`src/rtl/instruction_fetch_unit_pkg.sv`:
```
// Shared constants for the instruction fetch unit.
//   XLEN / PC_BITWIDTH  : default instruction and program-counter widths
//   FETCH_QUEUE_DEPTH   : default prefetch queue depth (power of two, >= 2)
//   START_ADDR_DEFAULT  : default PC after reset
//   INSTR_BYTES         : byte stride between consecutive instruction words
package instruction_fetch_unit_pkg;
  localparam int unsigned XLEN               = 32;
  localparam int unsigned PC_BITWIDTH        = 32;
  localparam int unsigned FETCH_QUEUE_DEPTH  = 2;
  localparam logic [31:0] START_ADDR_DEFAULT = 32'h0000_0000;
  localparam int unsigned INSTR_BYTES        = 4;
endpackage

```
`src/rtl/instruction_fetch_unit_queue.sv`:
```
// Prefetch queue: synchronous FIFO of {PC, IR} entries.
//   clk, sync_reset : clock, synchronous active-high reset
//   i_push, i_data  : write one entry
//   i_pop           : drop the head entry
//   i_flush         : empty the queue (push/pop ignored that cycle)
//   o_data          : head entry (meaningless when o_empty)
//   o_empty, o_full : occupancy flags
//   o_count         : number of buffered entries
module instruction_fetch_unit_queue
  import instruction_fetch_unit_pkg::*;
#(
  parameter int unsigned DEPTH = FETCH_QUEUE_DEPTH,
  parameter int unsigned W     = XLEN + PC_BITWIDTH
) (
  input  logic                       clk,
  input  logic                       sync_reset,
  input  logic                       i_push,
  input  logic [W-1:0]               i_data,
  input  logic                       i_pop,
  input  logic                       i_flush,
  output logic [W-1:0]               o_data,
  output logic                       o_empty,
  output logic                       o_full,
  output logic [$clog2(DEPTH):0]     o_count
);
  localparam int unsigned AW = $clog2(DEPTH);
  localparam int unsigned CW = AW + 1;

  logic [W-1:0]  r_mem [DEPTH];
  logic [AW-1:0] r_rd;
  logic [AW-1:0] r_wr;
  logic [CW-1:0] r_count;

  // Pointers wrap naturally because DEPTH is a power of two.
  always_ff @(posedge clk) begin
    if (sync_reset || i_flush) begin
      r_rd    <= '0;
      r_wr    <= '0;
      r_count <= '0;
    end else begin
      if (i_push) r_wr <= r_wr + AW'(1);
      if (i_pop)  r_rd <= r_rd + AW'(1);
      r_count <= r_count + CW'(i_push) - CW'(i_pop);
    end
  end

  always_ff @(posedge clk) begin
    if (i_push && !i_flush && !sync_reset) r_mem[r_wr] <= i_data;
  end

  assign o_data  = r_mem[r_rd];
  assign o_empty = (r_count == '0);
  assign o_full  = (r_count == CW'(DEPTH));
  assign o_count = r_count;

  // Credit gating upstream must make these impossible.
  always_ff @(posedge clk) begin
    if (!sync_reset && !i_flush) begin
      assert (!(i_push && o_full && !i_pop)) else $error("fetch queue overflow");
      assert (!(i_pop && o_empty)) else $error("fetch queue underflow");
    end
  end
endmodule

```
`src/rtl/instruction_fetch_unit.sv`:
```
// Instruction fetch unit: issues in-order word reads, buffers returned
// instructions tagged with their PC, and presents them to decode. A redirect
// flushes the queue and marks every still-outstanding response as stale.
//   clk, sync_reset         : clock, synchronous active-high reset
//   fetch_enable            : permit new memory requests
//   jump_enable, jump_addr  : one-cycle redirect from execute
//   mem_req/mem_addr/mem_gnt: request channel (word address, 4-aligned)
//   mem_rvalid/mem_rdata    : in-order response channel
//   decode_ready            : decode consumes the head entry
//   enable_out/IR_out/PC_out: head entry presented to decode
module instruction_fetch_unit
  import instruction_fetch_unit_pkg::*;
#(
  parameter int unsigned XLEN        = instruction_fetch_unit_pkg::XLEN,
  parameter int unsigned PC_BITWIDTH = instruction_fetch_unit_pkg::PC_BITWIDTH,
  parameter int unsigned QUEUE_DEPTH = FETCH_QUEUE_DEPTH,
  parameter logic [PC_BITWIDTH-1:0] START_ADDR = PC_BITWIDTH'(START_ADDR_DEFAULT)
) (
  input  logic                   clk,
  input  logic                   sync_reset,
  input  logic                   fetch_enable,
  input  logic                   jump_enable,
  input  logic [PC_BITWIDTH-1:0] jump_addr,
  output logic                   mem_req,
  output logic [PC_BITWIDTH-1:0] mem_addr,
  input  logic                   mem_gnt,
  input  logic                   mem_rvalid,
  input  logic [XLEN-1:0]        mem_rdata,
  input  logic                   decode_ready,
  output logic                   enable_out,
  output logic [XLEN-1:0]        IR_out,
  output logic [PC_BITWIDTH-1:0] PC_out
);
  localparam int unsigned CW = $clog2(QUEUE_DEPTH) + 1;
  localparam logic [PC_BITWIDTH-1:0] PC_STEP = PC_BITWIDTH'(INSTR_BYTES);

  logic [PC_BITWIDTH-1:0] r_fetch_pc;
  logic [PC_BITWIDTH-1:0] r_resp_pc;
  logic [CW-1:0]          r_outstanding;
  logic [CW-1:0]          r_discard;
  logic [XLEN-1:0]        r_ir_hold;
  logic [PC_BITWIDTH-1:0] r_pc_hold;

  logic [CW-1:0]          w_count;
  logic [CW:0]            w_inflight;
  logic [CW-1:0]          w_out_next;
  logic                   w_req;
  logic                   w_grant;
  logic                   w_dropping;
  logic                   w_push;
  logic                   w_pop;
  logic                   w_empty;
  logic                   w_full;
  logic [PC_BITWIDTH+XLEN-1:0] w_head;
  logic [PC_BITWIDTH-1:0] w_jump_pc;
  logic                   w_unused;

  // Requests only while issued-but-unreturned plus buffered words leave room,
  // so every response that lands is guaranteed a queue slot.
  assign w_inflight = {1'b0, r_outstanding} + {1'b0, w_count};
  assign w_req      = fetch_enable & ~jump_enable & ~sync_reset &
                      (w_inflight < (CW+1)'(QUEUE_DEPTH));
  assign w_grant    = w_req & mem_gnt;
  assign w_out_next = r_outstanding + CW'(w_grant) - CW'(mem_rvalid);

  assign w_dropping = (r_discard != '0);
  assign w_push     = mem_rvalid & ~w_dropping & ~jump_enable;
  assign w_pop      = ~w_empty & decode_ready & ~jump_enable;
  assign w_jump_pc  = {jump_addr[PC_BITWIDTH-1:2], 2'b00};
  assign w_unused   = ^jump_addr[1:0];

  instruction_fetch_unit_queue #(
    .DEPTH (QUEUE_DEPTH),
    .W     (PC_BITWIDTH + XLEN)
  ) u_fetch_queue (
    .clk        (clk),
    .sync_reset (sync_reset),
    .i_push     (w_push),
    .i_data     ({r_resp_pc, mem_rdata}),
    .i_pop      (w_pop),
    .i_flush    (jump_enable),
    .o_data     (w_head),
    .o_empty    (w_empty),
    .o_full     (w_full),
    .o_count    (w_count)
  );

  always_ff @(posedge clk) begin
    if (sync_reset) begin
      r_fetch_pc    <= START_ADDR;
      r_resp_pc     <= START_ADDR;
      r_outstanding <= '0;
      r_discard     <= '0;
      r_ir_hold     <= '0;
      r_pc_hold     <= '0;
    end else begin
      r_outstanding <= w_out_next;
      // Shadow of the head so outputs keep their last value once drained.
      if (!w_empty) begin
        r_ir_hold <= w_head[XLEN-1:0];
        r_pc_hold <= w_head[PC_BITWIDTH+XLEN-1:XLEN];
      end
      if (jump_enable) begin
        r_fetch_pc <= w_jump_pc;
        r_resp_pc  <= w_jump_pc;
        // Everything still outstanding after this cycle belongs to the old
        // stream; this already includes responses a prior redirect marked.
        r_discard  <= w_out_next;
      end else begin
        if (w_grant) r_fetch_pc <= r_fetch_pc + PC_STEP;
        if (mem_rvalid) begin
          if (w_dropping) r_discard <= r_discard - CW'(1);
          else            r_resp_pc <= r_resp_pc + PC_STEP;
        end
      end
    end
  end

  always_ff @(posedge clk) begin
    if (!sync_reset) begin
      assert (w_inflight <= (CW+1)'(QUEUE_DEPTH)) else $error("fetch credit overrun");
      assert (!(w_push && w_full && !w_pop)) else $error("push into full queue");
    end
  end

  assign mem_req    = w_req;
  assign mem_addr   = r_fetch_pc;
  assign enable_out = ~w_empty;
  assign IR_out     = w_empty ? r_ir_hold : w_head[XLEN-1:0];
  assign PC_out     = w_empty ? r_pc_hold : w_head[PC_BITWIDTH+XLEN-1:XLEN];
endmodule

```
`config.mk`:
```
export PLATFORM = asap7
export DESIGN_NAME = instruction_fetch_unit
export DESIGN_NICKNAME = d
export VERILOG_FILES = /design/src/rtl/instruction_fetch_unit_pkg.sv /design/src/rtl/instruction_fetch_unit_queue.sv /design/src/rtl/instruction_fetch_unit.sv
export SDC_FILE = /design/constraint.sdc
export NUM_CORES = 1
export LEC_CHECK = 0
export ABC_AREA = 1
export BUFFER_PORTS_ARGS = -buffer_cell BUFx3_ASAP7_75t_R
export CORE_MARGIN = 1
export CORE_UTILIZATION = 40
export CORNER = TC
export CTS_CLUSTER_DIAMETER = 20
export DETAILED_ROUTE_END_ITERATION = 8
export PLACE_DENSITY = 0.57
export RECOVER_POWER = 100
export SLEW_MARGIN = 20
export SYNTH_ARGS = -nofsm -noshare
export SYNTH_HDL_FRONTEND = slang
export SYNTH_SLANG_ARGS = --single-unit
```
`constraint.sdc`:
```
# times in ps, capacitances in fF
create_clock -name clk -period 770 [get_ports clk]
set_input_delay 115.5 -clock clk [delete_from_list [all_inputs] [get_ports clk]]
set_output_delay 115.5 -clock clk [all_outputs]
set_load 5 [all_outputs]
```
==> results of run 1 <==
## stage by stage
| step | worst slack, ps | cell area [µm²] | util | hold WS, ps | cells |
|---|---|---|---|---|---|
| floorplan | 419 | 188 | - | 58.5 | 1483 |
| global placement | 202 | 201 | 0.429 | 59.7 | 1718 |
| detailed placement | 198 | 201 | 0.429 | 60.6 | 1718 |
| CTS | 213 | 207 | 0.442 | 49.2 | 1746 |
| global route | 104 | 206 | 0.440 | 46.5 | 1748 |
| finish | 129 | 206 | 0.440 | 50.6 | 1748 |
## power groups by stage
| stage | Sequential, mW | Combinational, mW | Clock, mW |
|---|---|---|---|
| 2_1_floorplan | 0.513 | 0.182 | 0 |
| 3_3_place_gp | 0.519 | 0.219 | 0 |
| 3_5_place_dp | 0.519 | 0.219 | 0 |
| 4_1_cts | 0.506 | 0.221 | 0.313 |
| 5_1_grt | 0.507 | 0.227 | 0.324 |
| 6_report | 0.505 | 0.216 | 0.307 |
## synth_stat cells (2+ instances only)
cell type,count
AND2x2,96
AND3x1,65
AND4x1,2
AO21x1,123
AO22x1,5
AOI21x1,75
AOI22x1,78
BUFx2,84
BUFx3,10
BUFx6f,6
DFFHQNx1,257
INVx1,147
INVx2,4
NAND2x1,179
NAND2x2,2
NAND3x1,20
NOR2x1,89
NOR2x2,3
NOR3x1,8
OA211x2,5
OA21x2,148
OAI21x1,36
OR2x2,2
OR3x1,17
OR4x1,8
XOR2x2,8
## path summary, 6_finish.rpt
| kind | startpoint | to | depth (start not counted) |
|---|---|---|---|
| worst max-delay path | u_fetch_queue.o_count[0]$_SDFF_PP0_ | PC_out[30] | 4 |
| worst min register to register | r_pc_hold[1]$_SDFF_PP0_ | r_pc_hold[1]$_SDFF_PP0_ | 2 |
| worst min-delay path | jump_addr[8] | r_resp_pc[8]$_SDFFE_PP0P_ | 3 |
| worst max register to register | u_fetch_queue.o_count[0]$_SDFF_PP0_ | u_fetch_queue.o_count[1]$_SDFF_PP0_ | 7 |
## worst max-delay path, cell delays in order, from the launching register on
cell,delay [ps]
DFFHQNx1,72
AND2x2,33
BUFx2,167
AOI22x1,70
BUFx2,49
## cell families after synthesis
logic type | after synthesis | synth area share
other cells | 1 | 0.000232
simple gates | 491 | 0.241
flops | 257 | 0.398
compound gates | 471 | 0.274
xor+xnor | 9 | 0.00767
buf+inv | 253 | 0.0782
## state kept, by name (all words and copies together) (netlist names), named ones only
name and count:
mem_addr 30, r_discard 2, r_ir_hold 32, r_outstanding 2, r_pc_hold 32, r_resp_pc 30, u_fetch_queue.o_count 2, u_fetch_queue.r_mem 124
u_fetch_queue.r_rd 1, u_fetch_queue.r_wr 1
## layout make-up
cell class	instances	area share
multi-input cells	971	0.479
repair buffers	178	0.0703
clock buffers	26	0.0299
inverters	152	0.0325
clock inverters	2	0.000922
tie cells	2	0.000425
flip-flops and latches	257	0.365
well taps	160	0.0227
## metal layers
metal | part of all wire | GRT usage | vias to the layer above
M1 | - | - | 5082
M2 | 0.44 | 0.224 | 7133
M3 | 0.46 | 0.172 | 557
M4 | 0.081 | 0.0230 | 82
M5 | 0.020 | 0.0147 | 0
M6 | 0 | 0 | 0
M7 | 0 | 0 | -
==> reports/summary.txt, run 1 <==
vias per cell: 7.35
power per cell area: 5000 mW/mm²
1st-iter DRT viols: 177
first-pass GRT wire length: 6.48 mm
DRC Markers: 0
commonest non-fill, non-tap cells in the layout: DFFHQNx1, NAND2x1, INVx1
# hold bufs at CTS: 0
Netlist cell types: 31
Mapped Cells: 1482
Critical Path RT: 655 ps
Seq cells post-synth: 257
M2 wire length: 1.85 mm
global router's overall resource usage: 0.0887
Max Slew Vio Count: 140
Sw Ratio: 0.284
RSZ-0062 raised after global routing: false
most common cell after layout, fill and taps aside: DFFHQNx1
Hold Violations, Final: 0
share of layout cells above drive strength 1: 0.298
Pleak: 186 nW
Yosys warnings: 1
Inserted Clock Buffers: 16
CP endpoint kind: primary output
P_sw: 292 µW
Tcrit/Tclk final: 0.833
Routed Antenna Nets: 0
Comb pwr share: 0.210
Worst R2R Setup Slack: 276 ps
core area: 468 µm²
Antenna Diode Count: 0
global route total overflow: 0
sequential share of the synthesized area: 0.398
Post-Syn Area: 188 µm²
Detailed Place HPWL: 2.83 mm
final WL: 4.24 mm
status: complete, but fails checks
Boundary Pins: 169
largest cells by area after synthesis: DFFHQNx1, NAND2x1, OA21x2, AOI22x1, AO21x1
Root Driver: BUFx8
P_int: 736 µW
Chip Height: 23.7 µm
clock skew: 8.87 ps
fmax: 1560 MHz
area leader, netlist: DFFHQNx1
vias: 12900
Worst-Margin Slew: 472 ps
fin crit period: 641 ps
slew margin rel.: -0.475
crit path kind: reg -> out
Final setup viols: 0
Fillers: 2463
top cell type's share of synthesized area: 0.398
Port Buffer Count: 164
Max Cap Viol: 0
Routability Congestion: 0.527
Clock transition at path regs: 19 ps
H-tree depth: 1
worst endpoint data arrival time: 526 ps
Reg power frac: 0.491
CTS tree: done
DR WL M3: 1.96 mm
post-CTS sizing: 0
failing checks: max-slew violations
syn_area_per_cell: 0.127 µm²
maximum number of pins on one net before global-route repair: 116
Clk pwr share: 0.299
Initial DRT Pass Iterations: 4
# Post-CTS Setup Buffers: 0
CTS sink cnt: 257
floorplan row count: 80
sequential cell area: 75.0 µm²
Peak VDD IR: 3080 µV
full die area: 561 µm²
Overall Power: 1.03 mW
Area growth, synth to finish: 9.26%
multi-input logic area: 98.4 µm²
M4 WL: 343 µm
Synth Flop Type: DFFHQNx1
Initial Util: 0.402
Hold Crit Class: in -> reg
Startpoint Class: register
number of global-route vias before repair: 11700
WL/cell: 2.42 µm
Post-layout nets: 1649
Clock Tree Buf Depth: 3
Worst-Skew Late Latency: 86 ps
critical path peak fanout: 65
Post-Route Setup TNS: 0 ps
Die X-Extent: 23.7 µm
post-synthesis async set-or-reset flop share: 0
Power figures use the tool's default switching activity.
==> run 2, diff against run 1 <==
PLACE_DENSITY = 0.59   (was 0.57)
clock period = 560 ps   (was 770 ps; I/O delays follow)
==> reports/summary.txt, run 2 (synthesis results as in run 1) <==
vias per cell: 7.29
Post-layout nets: 1652
sequential cell area: 75.0 µm²
Max Slew Vio Count: 0
Area growth, synth to finish: 9.53%
max layer used: M5
clock skew: 8.07 ps
floorplan row count: 80
WL/cell: 2.39 µm
maximum number of pins on one net before global-route repair: 125
M4 WL: 311 µm
CTS tree: done
P_sw: 403 µW
Reg power frac: 0.488
Max Cap Viol: 0
crit path kind: in -> reg
Clk pwr share: 0.305
Boundary Pins: 169
fmax: 1980 MHz
largest register by flop count: u_fetch_queue.r_mem
1st-iter DRT viols: 222
Sw Ratio: 0.283
Fin Hold WS: 17.7 ps
critical path peak fanout: 29
Hold Crit Class: in -> reg
global router's overall resource usage: 0.0878
Root Driver: BUFx8
fin crit period: 506 ps
status: completed
top flop regs: u_fetch_queue.r_mem: 124 flops, r_ir_hold: 32 flops, r_pc_hold: 32 flops
Post-Place Cell Area: 201 µm²
Chip Height: 23.7 µm
Inserted Clock Buffers: 17
Peak VDD IR: 4240 µV
Critical Path RT: 624 ps
Hold Violations, Final: 0
Fillers: 2442
Routed Antenna Nets: 0
CTS sink cnt: 257
worst endpoint data arrival time: 570 ps
H-tree depth: 1
Post-Route Setup TNS: 0 ps
power per cell area: 6910 mW/mm²
# hold bufs at CTS: 0
vias: 12800
slew margin rel.: 0.119
DRC Markers: 0
P_int: 1.02 mW
Startpoint Class: input port
share of layout cells above drive strength 1: 0.300
Port Buffer Count: 164
Layout Utilization: 0.441
Pleak: 186 nW
Initial Util: 0.402
CP endpoint kind: register
Clock Tree Buf Depth: 3
final WL: 4.18 mm
first-pass GRT wire length: 6.41 mm
core area: 468 µm²
most common cell after layout, fill and taps aside: DFFHQNx1
multi-input logic area: 98.4 µm²
Antenna Diode Count: 0
Detailed Place HPWL: 2.81 mm
Cell Count, Final, Fillers Out: 1752
Routability Congestion: 0.520
Clock transition at path regs: 17 ps
Finished Cell Area: 206 µm²
number of global-route vias before repair: 11800
Tcrit/Tclk final: 0.903
max FFs per register: 124
global route total overflow: 0
Comb pwr share: 0.207
Final setup viols: 0
Initial DRT Pass Iterations: 4
post-CTS sizing: 0
final setup margin: 54.1 ps
commonest non-fill, non-tap cells in the layout: DFFHQNx1, NAND2x1, INVx1
# Post-CTS Setup Buffers: 0
dpl cells: 1722
Die X-Extent: 23.7 µm
M2 wire length: 1.87 mm
DR WL M3: 1.91 mm
Worst-Skew Late Latency: 88 ps
Overall Power: 1.42 mW
Setup Slack @ Placement: 61.7 ps
RSZ-0062 raised after global routing: false
Worst-Margin Slew: 282 ps
full die area: 561 µm²
-- run 2: changes by cell type in the layout (fill, tap and decap cells not counted), moves of 2 or more --
cell,delta
BUFx10,+3
BUFx6f,+2
BUFx3,-3
BUFx2,+8
BUFx4f,-4
-- run 2: cell type report --
class | count | area share
multi-input combinational | 971 | 0.478
sequential | 257 | 0.364
timing repair buffer | 180 | 0.0700
inverter | 152 | 0.0325
clock buffer | 28 | 0.0310
tap | 160 | 0.0226
clock inverter | 2 | 0.00226
tie | 2 | 0.000424
-- run 2: final timing paths --
| check | endpoint | slack, ps | startpoint | depth (start not counted) |
|---|---|---|---|---|
| min reg2reg | r_pc_hold[0]$_SDFF_PP0_ | 60 | r_pc_hold[0]$_SDFF_PP0_ | 2 |
| min | u_fetch_queue.r_mem[1][0]$_DFFE_PP_ | 18 | mem_rdata[0] | 2 |
| max reg2reg | mem_addr[17]$_SDFFE_PP0P_ | 91 | u_fetch_queue.o_count[1]$_SDFF_PP0_ | 8 |
| max | mem_addr[9]$_SDFFE_PP0P_ | 54 | jump_enable | 10 |
-- run 2: metal layers --
| metal | GRT usage | vias to the layer above |
|---|---|---|
| M1 | - | 5088 |
| M2 | 0.221 | 7055 |
| M3 | 0.171 | 544 |
| M4 | 0.0227 | 89 |
| M5 | 0.0137 | 0 |
| M6 | 0 | 0 |
| M7 | 0 | - |
-- run 2: power by group through the flow --
stage | clock network (mW) | registers, mW | logic [mW]
after global routing | 0.459 | 0.697 | 0.311
after floorplan | 0 | 0.705 | 0.250
after global placement | 0 | 0.713 | 0.301
after CTS | 0.444 | 0.696 | 0.304
after detailed placement | 0 | 0.713 | 0.302
final | 0.435 | 0.695 | 0.295
-- run 2: worst max-delay path: stages --
cell and delay (ps):
BUFx2 62, INVx2 27, NAND2x2 36, NOR2x1 25
NAND2x2 19, NOR2x1 93, NOR2x2 120, INVx1 39
OA21x2 33, AOI21x1 12
==> run 3, diff against run 2 <==
BUFFER_PORTS_ARGS = default   (was -buffer_cell BUFx3_ASAP7_75t_R)
DONT_BUFFER_PORTS = 1   (was default)
PLACE_DENSITY = 0.56   (was 0.59)
==> reports/summary.txt, run 3 (synthesis results as in run 1) <==
status: complete, but fails checks
failing checks: max-capacitance violations, max-slew violations
WL/cell: 2.63 µm
global router's overall resource usage: 0.0907
CP max-delay cell: BUFx3
floorplan row count: 80
slew margin rel.: -0.536
cell chain of the critical path: AND3x1, INVx1, OR3x1, BUFx3, NAND2x1, OA21x2
fin crit period: 497 ps
CTS tree: done
first-pass GRT wire length: 6.53 mm
Comb pwr share: 0.184
P_int: 1.04 mW
Hold Violations, Final: 0
Routed Antenna Nets: 0
Post-layout nets: 1539
worst flop-to-flop path endpoint: u_fetch_queue.r_mem[1][26]$_DFFE_PP_
core area: 468 µm²
worst r2r src: r_discard[0]$_SDFFE_PP0P_
Buf/Inv on CP: 2
Clock transition at path regs: 16 ps
CP peak stage delay: 73 ps
worst endpoint data arrival time: 567 ps
post-CTS sizing: 0
Worst R2R Setup Slack: 63 ps
Overall Power: 1.44 mW
Reg power frac: 0.481
max FFs per register: 124
Max Cap Viol: 1
P_sw: 408 µW
CTS sink cnt: 257
number of global-route vias before repair: 11400
Boundary Pins: 169
Inserted Clock Buffers: 17
hold path start: jump_addr[24]
Chip Height: 23.7 µm
RSZ-0062 raised after global routing: false
1st-iter DRT viols: 287
largest register by flop count: u_fetch_queue.r_mem
Max Slew Vio Count: 209
fmax: 2010 MHz
Area growth, synth to finish: 5.10%
Antenna Diode Count: 0
final WL: 4.30 mm
share of layout cells above drive strength 1: 0.246
r2r worst-path depth: 6
Port Buffer Count: 0
Worst-Margin Slew: 492 ps
Root Driver: BUFx8
clock skew: 8.12 ps
DRC Markers: 0
Clk pwr share: 0.335
crit path kind: reg -> reg
Fin Hold WS: 3.33 ps
family with the most delay on the worst path: simple AND/OR/NAND/NOR gates
vias: 12400
dpl cells: 1555
power per cell area: 7300 mW/mm²
top flop regs: u_fetch_queue.r_mem: 124 flops, r_ir_hold: 32 flops, r_pc_hold: 32 flops
global route total overflow: 0
Setup Slack @ Placement: 104 ps
full die area: 561 µm²
Startpoint Class: register
Hold Crit Class: in -> reg
final setup margin: 63.2 ps
Peak VDD IR: 5300 µV
Tcrit/Tclk final: 0.887
Final setup viols: 0
H-tree depth: 1
Post-Route Setup TNS: 0 ps
# Post-CTS Setup Buffers: 0
commonest non-fill, non-tap cells in the layout: DFFHQNx1, NAND2x1, INVx1
Critical Path RT: 630 ps
Die X-Extent: 23.7 µm
hold depth: 2
Clock Tree Buf Depth: 3
Initial Util: 0.402
Cell Count, Final, Fillers Out: 1639
Pleak: 174 nW
Initial DRT Pass Iterations: 4
Min-Delay Endpoint: r_resp_pc[24]$_SDFFE_PP0P_
vias per cell: 7.55
most common cell after layout, fill and taps aside: DFFHQNx1
Routability Congestion: 0.527
Detailed Place HPWL: 2.78 mm
Sw Ratio: 0.283
critical path peak fanout: 115
maximum number of pins on one net before global-route repair: 116
# hold bufs at CTS: 45
CP endpoint kind: register
Worst-Skew Late Latency: 88 ps
-- run 3: stage by stage --
| stage | util | cell area, µm² |
|---|---|---|
| global placement | 0.399 | 187 |
| floorplan | - | 188 |
| global route | 0.423 | 198 |
| CTS | 0.423 | 198 |
| finish | 0.423 | 198 |
| detailed placement | 0.399 | 187 |
-- run 3: worst register-to-register path: stages, from the launching register on --
cell	delay, ps
DFFHQNx1	61
AND3x1	59
INVx1	47
OR3x1	38
BUFx3	73
NAND2x1	170
OA21x2	31
-- run 3: how the worst max path moves through the flow --
stage	start	end	slack (ps)	cells past startpoint
finish	r_discard[0]$_SDFFE_PP0P_	u_fetch_queue.r_mem[1][26]$_DFFE_PP_	63	6
global route	u_fetch_queue.o_count[0]$_SDFF_PP0_	PC_out[13]	55	5
CTS	u_fetch_queue.o_count[0]$_SDFF_PP0_	PC_out[13]	75	5
detailed placement	jump_enable	mem_addr[9]$_SDFFE_PP0P_	104	9
global placement	jump_enable	mem_addr[17]$_SDFFE_PP0P_	101	9
floorplan	sync_reset	mem_addr[7]$_SDFFE_PP0P_	247	10
-- run 3: per-layer routing --
metal	track usage	wire, µm	vias to the layer above
M1	-	-	4862
M2	0.211	1740	6842
M3	0.176	1960	587
M4	0.0416	482	83
M5	0.0154	119	0
M6	0	0	0
M7	0	0	-
-- run 3: cell type report --
cell class	instances	area (µm²)
clock buffer	26	6.98
clock inverter	4	0.802
fill	2339	270
inverter	152	6.69
multi-input combinational	971	98.4
sequential	257	75.0
tap	160	4.67
tie	2	0.0875
timing repair buffer	67	5.23
-- run 3: power groups by stage --
| stage | sequential, mW | combinational, mW | clock (mW) |
|---|---|---|---|
| after floorplan | 0.705 | 0.250 | 0 |
| after detailed placement | 0.713 | 0.258 | 0 |
| after CTS | 0.696 | 0.267 | 0.490 |
| after global placement | 0.713 | 0.256 | 0 |
| after global routing | 0.698 | 0.282 | 0.506 |
| final | 0.695 | 0.266 | 0.483 |
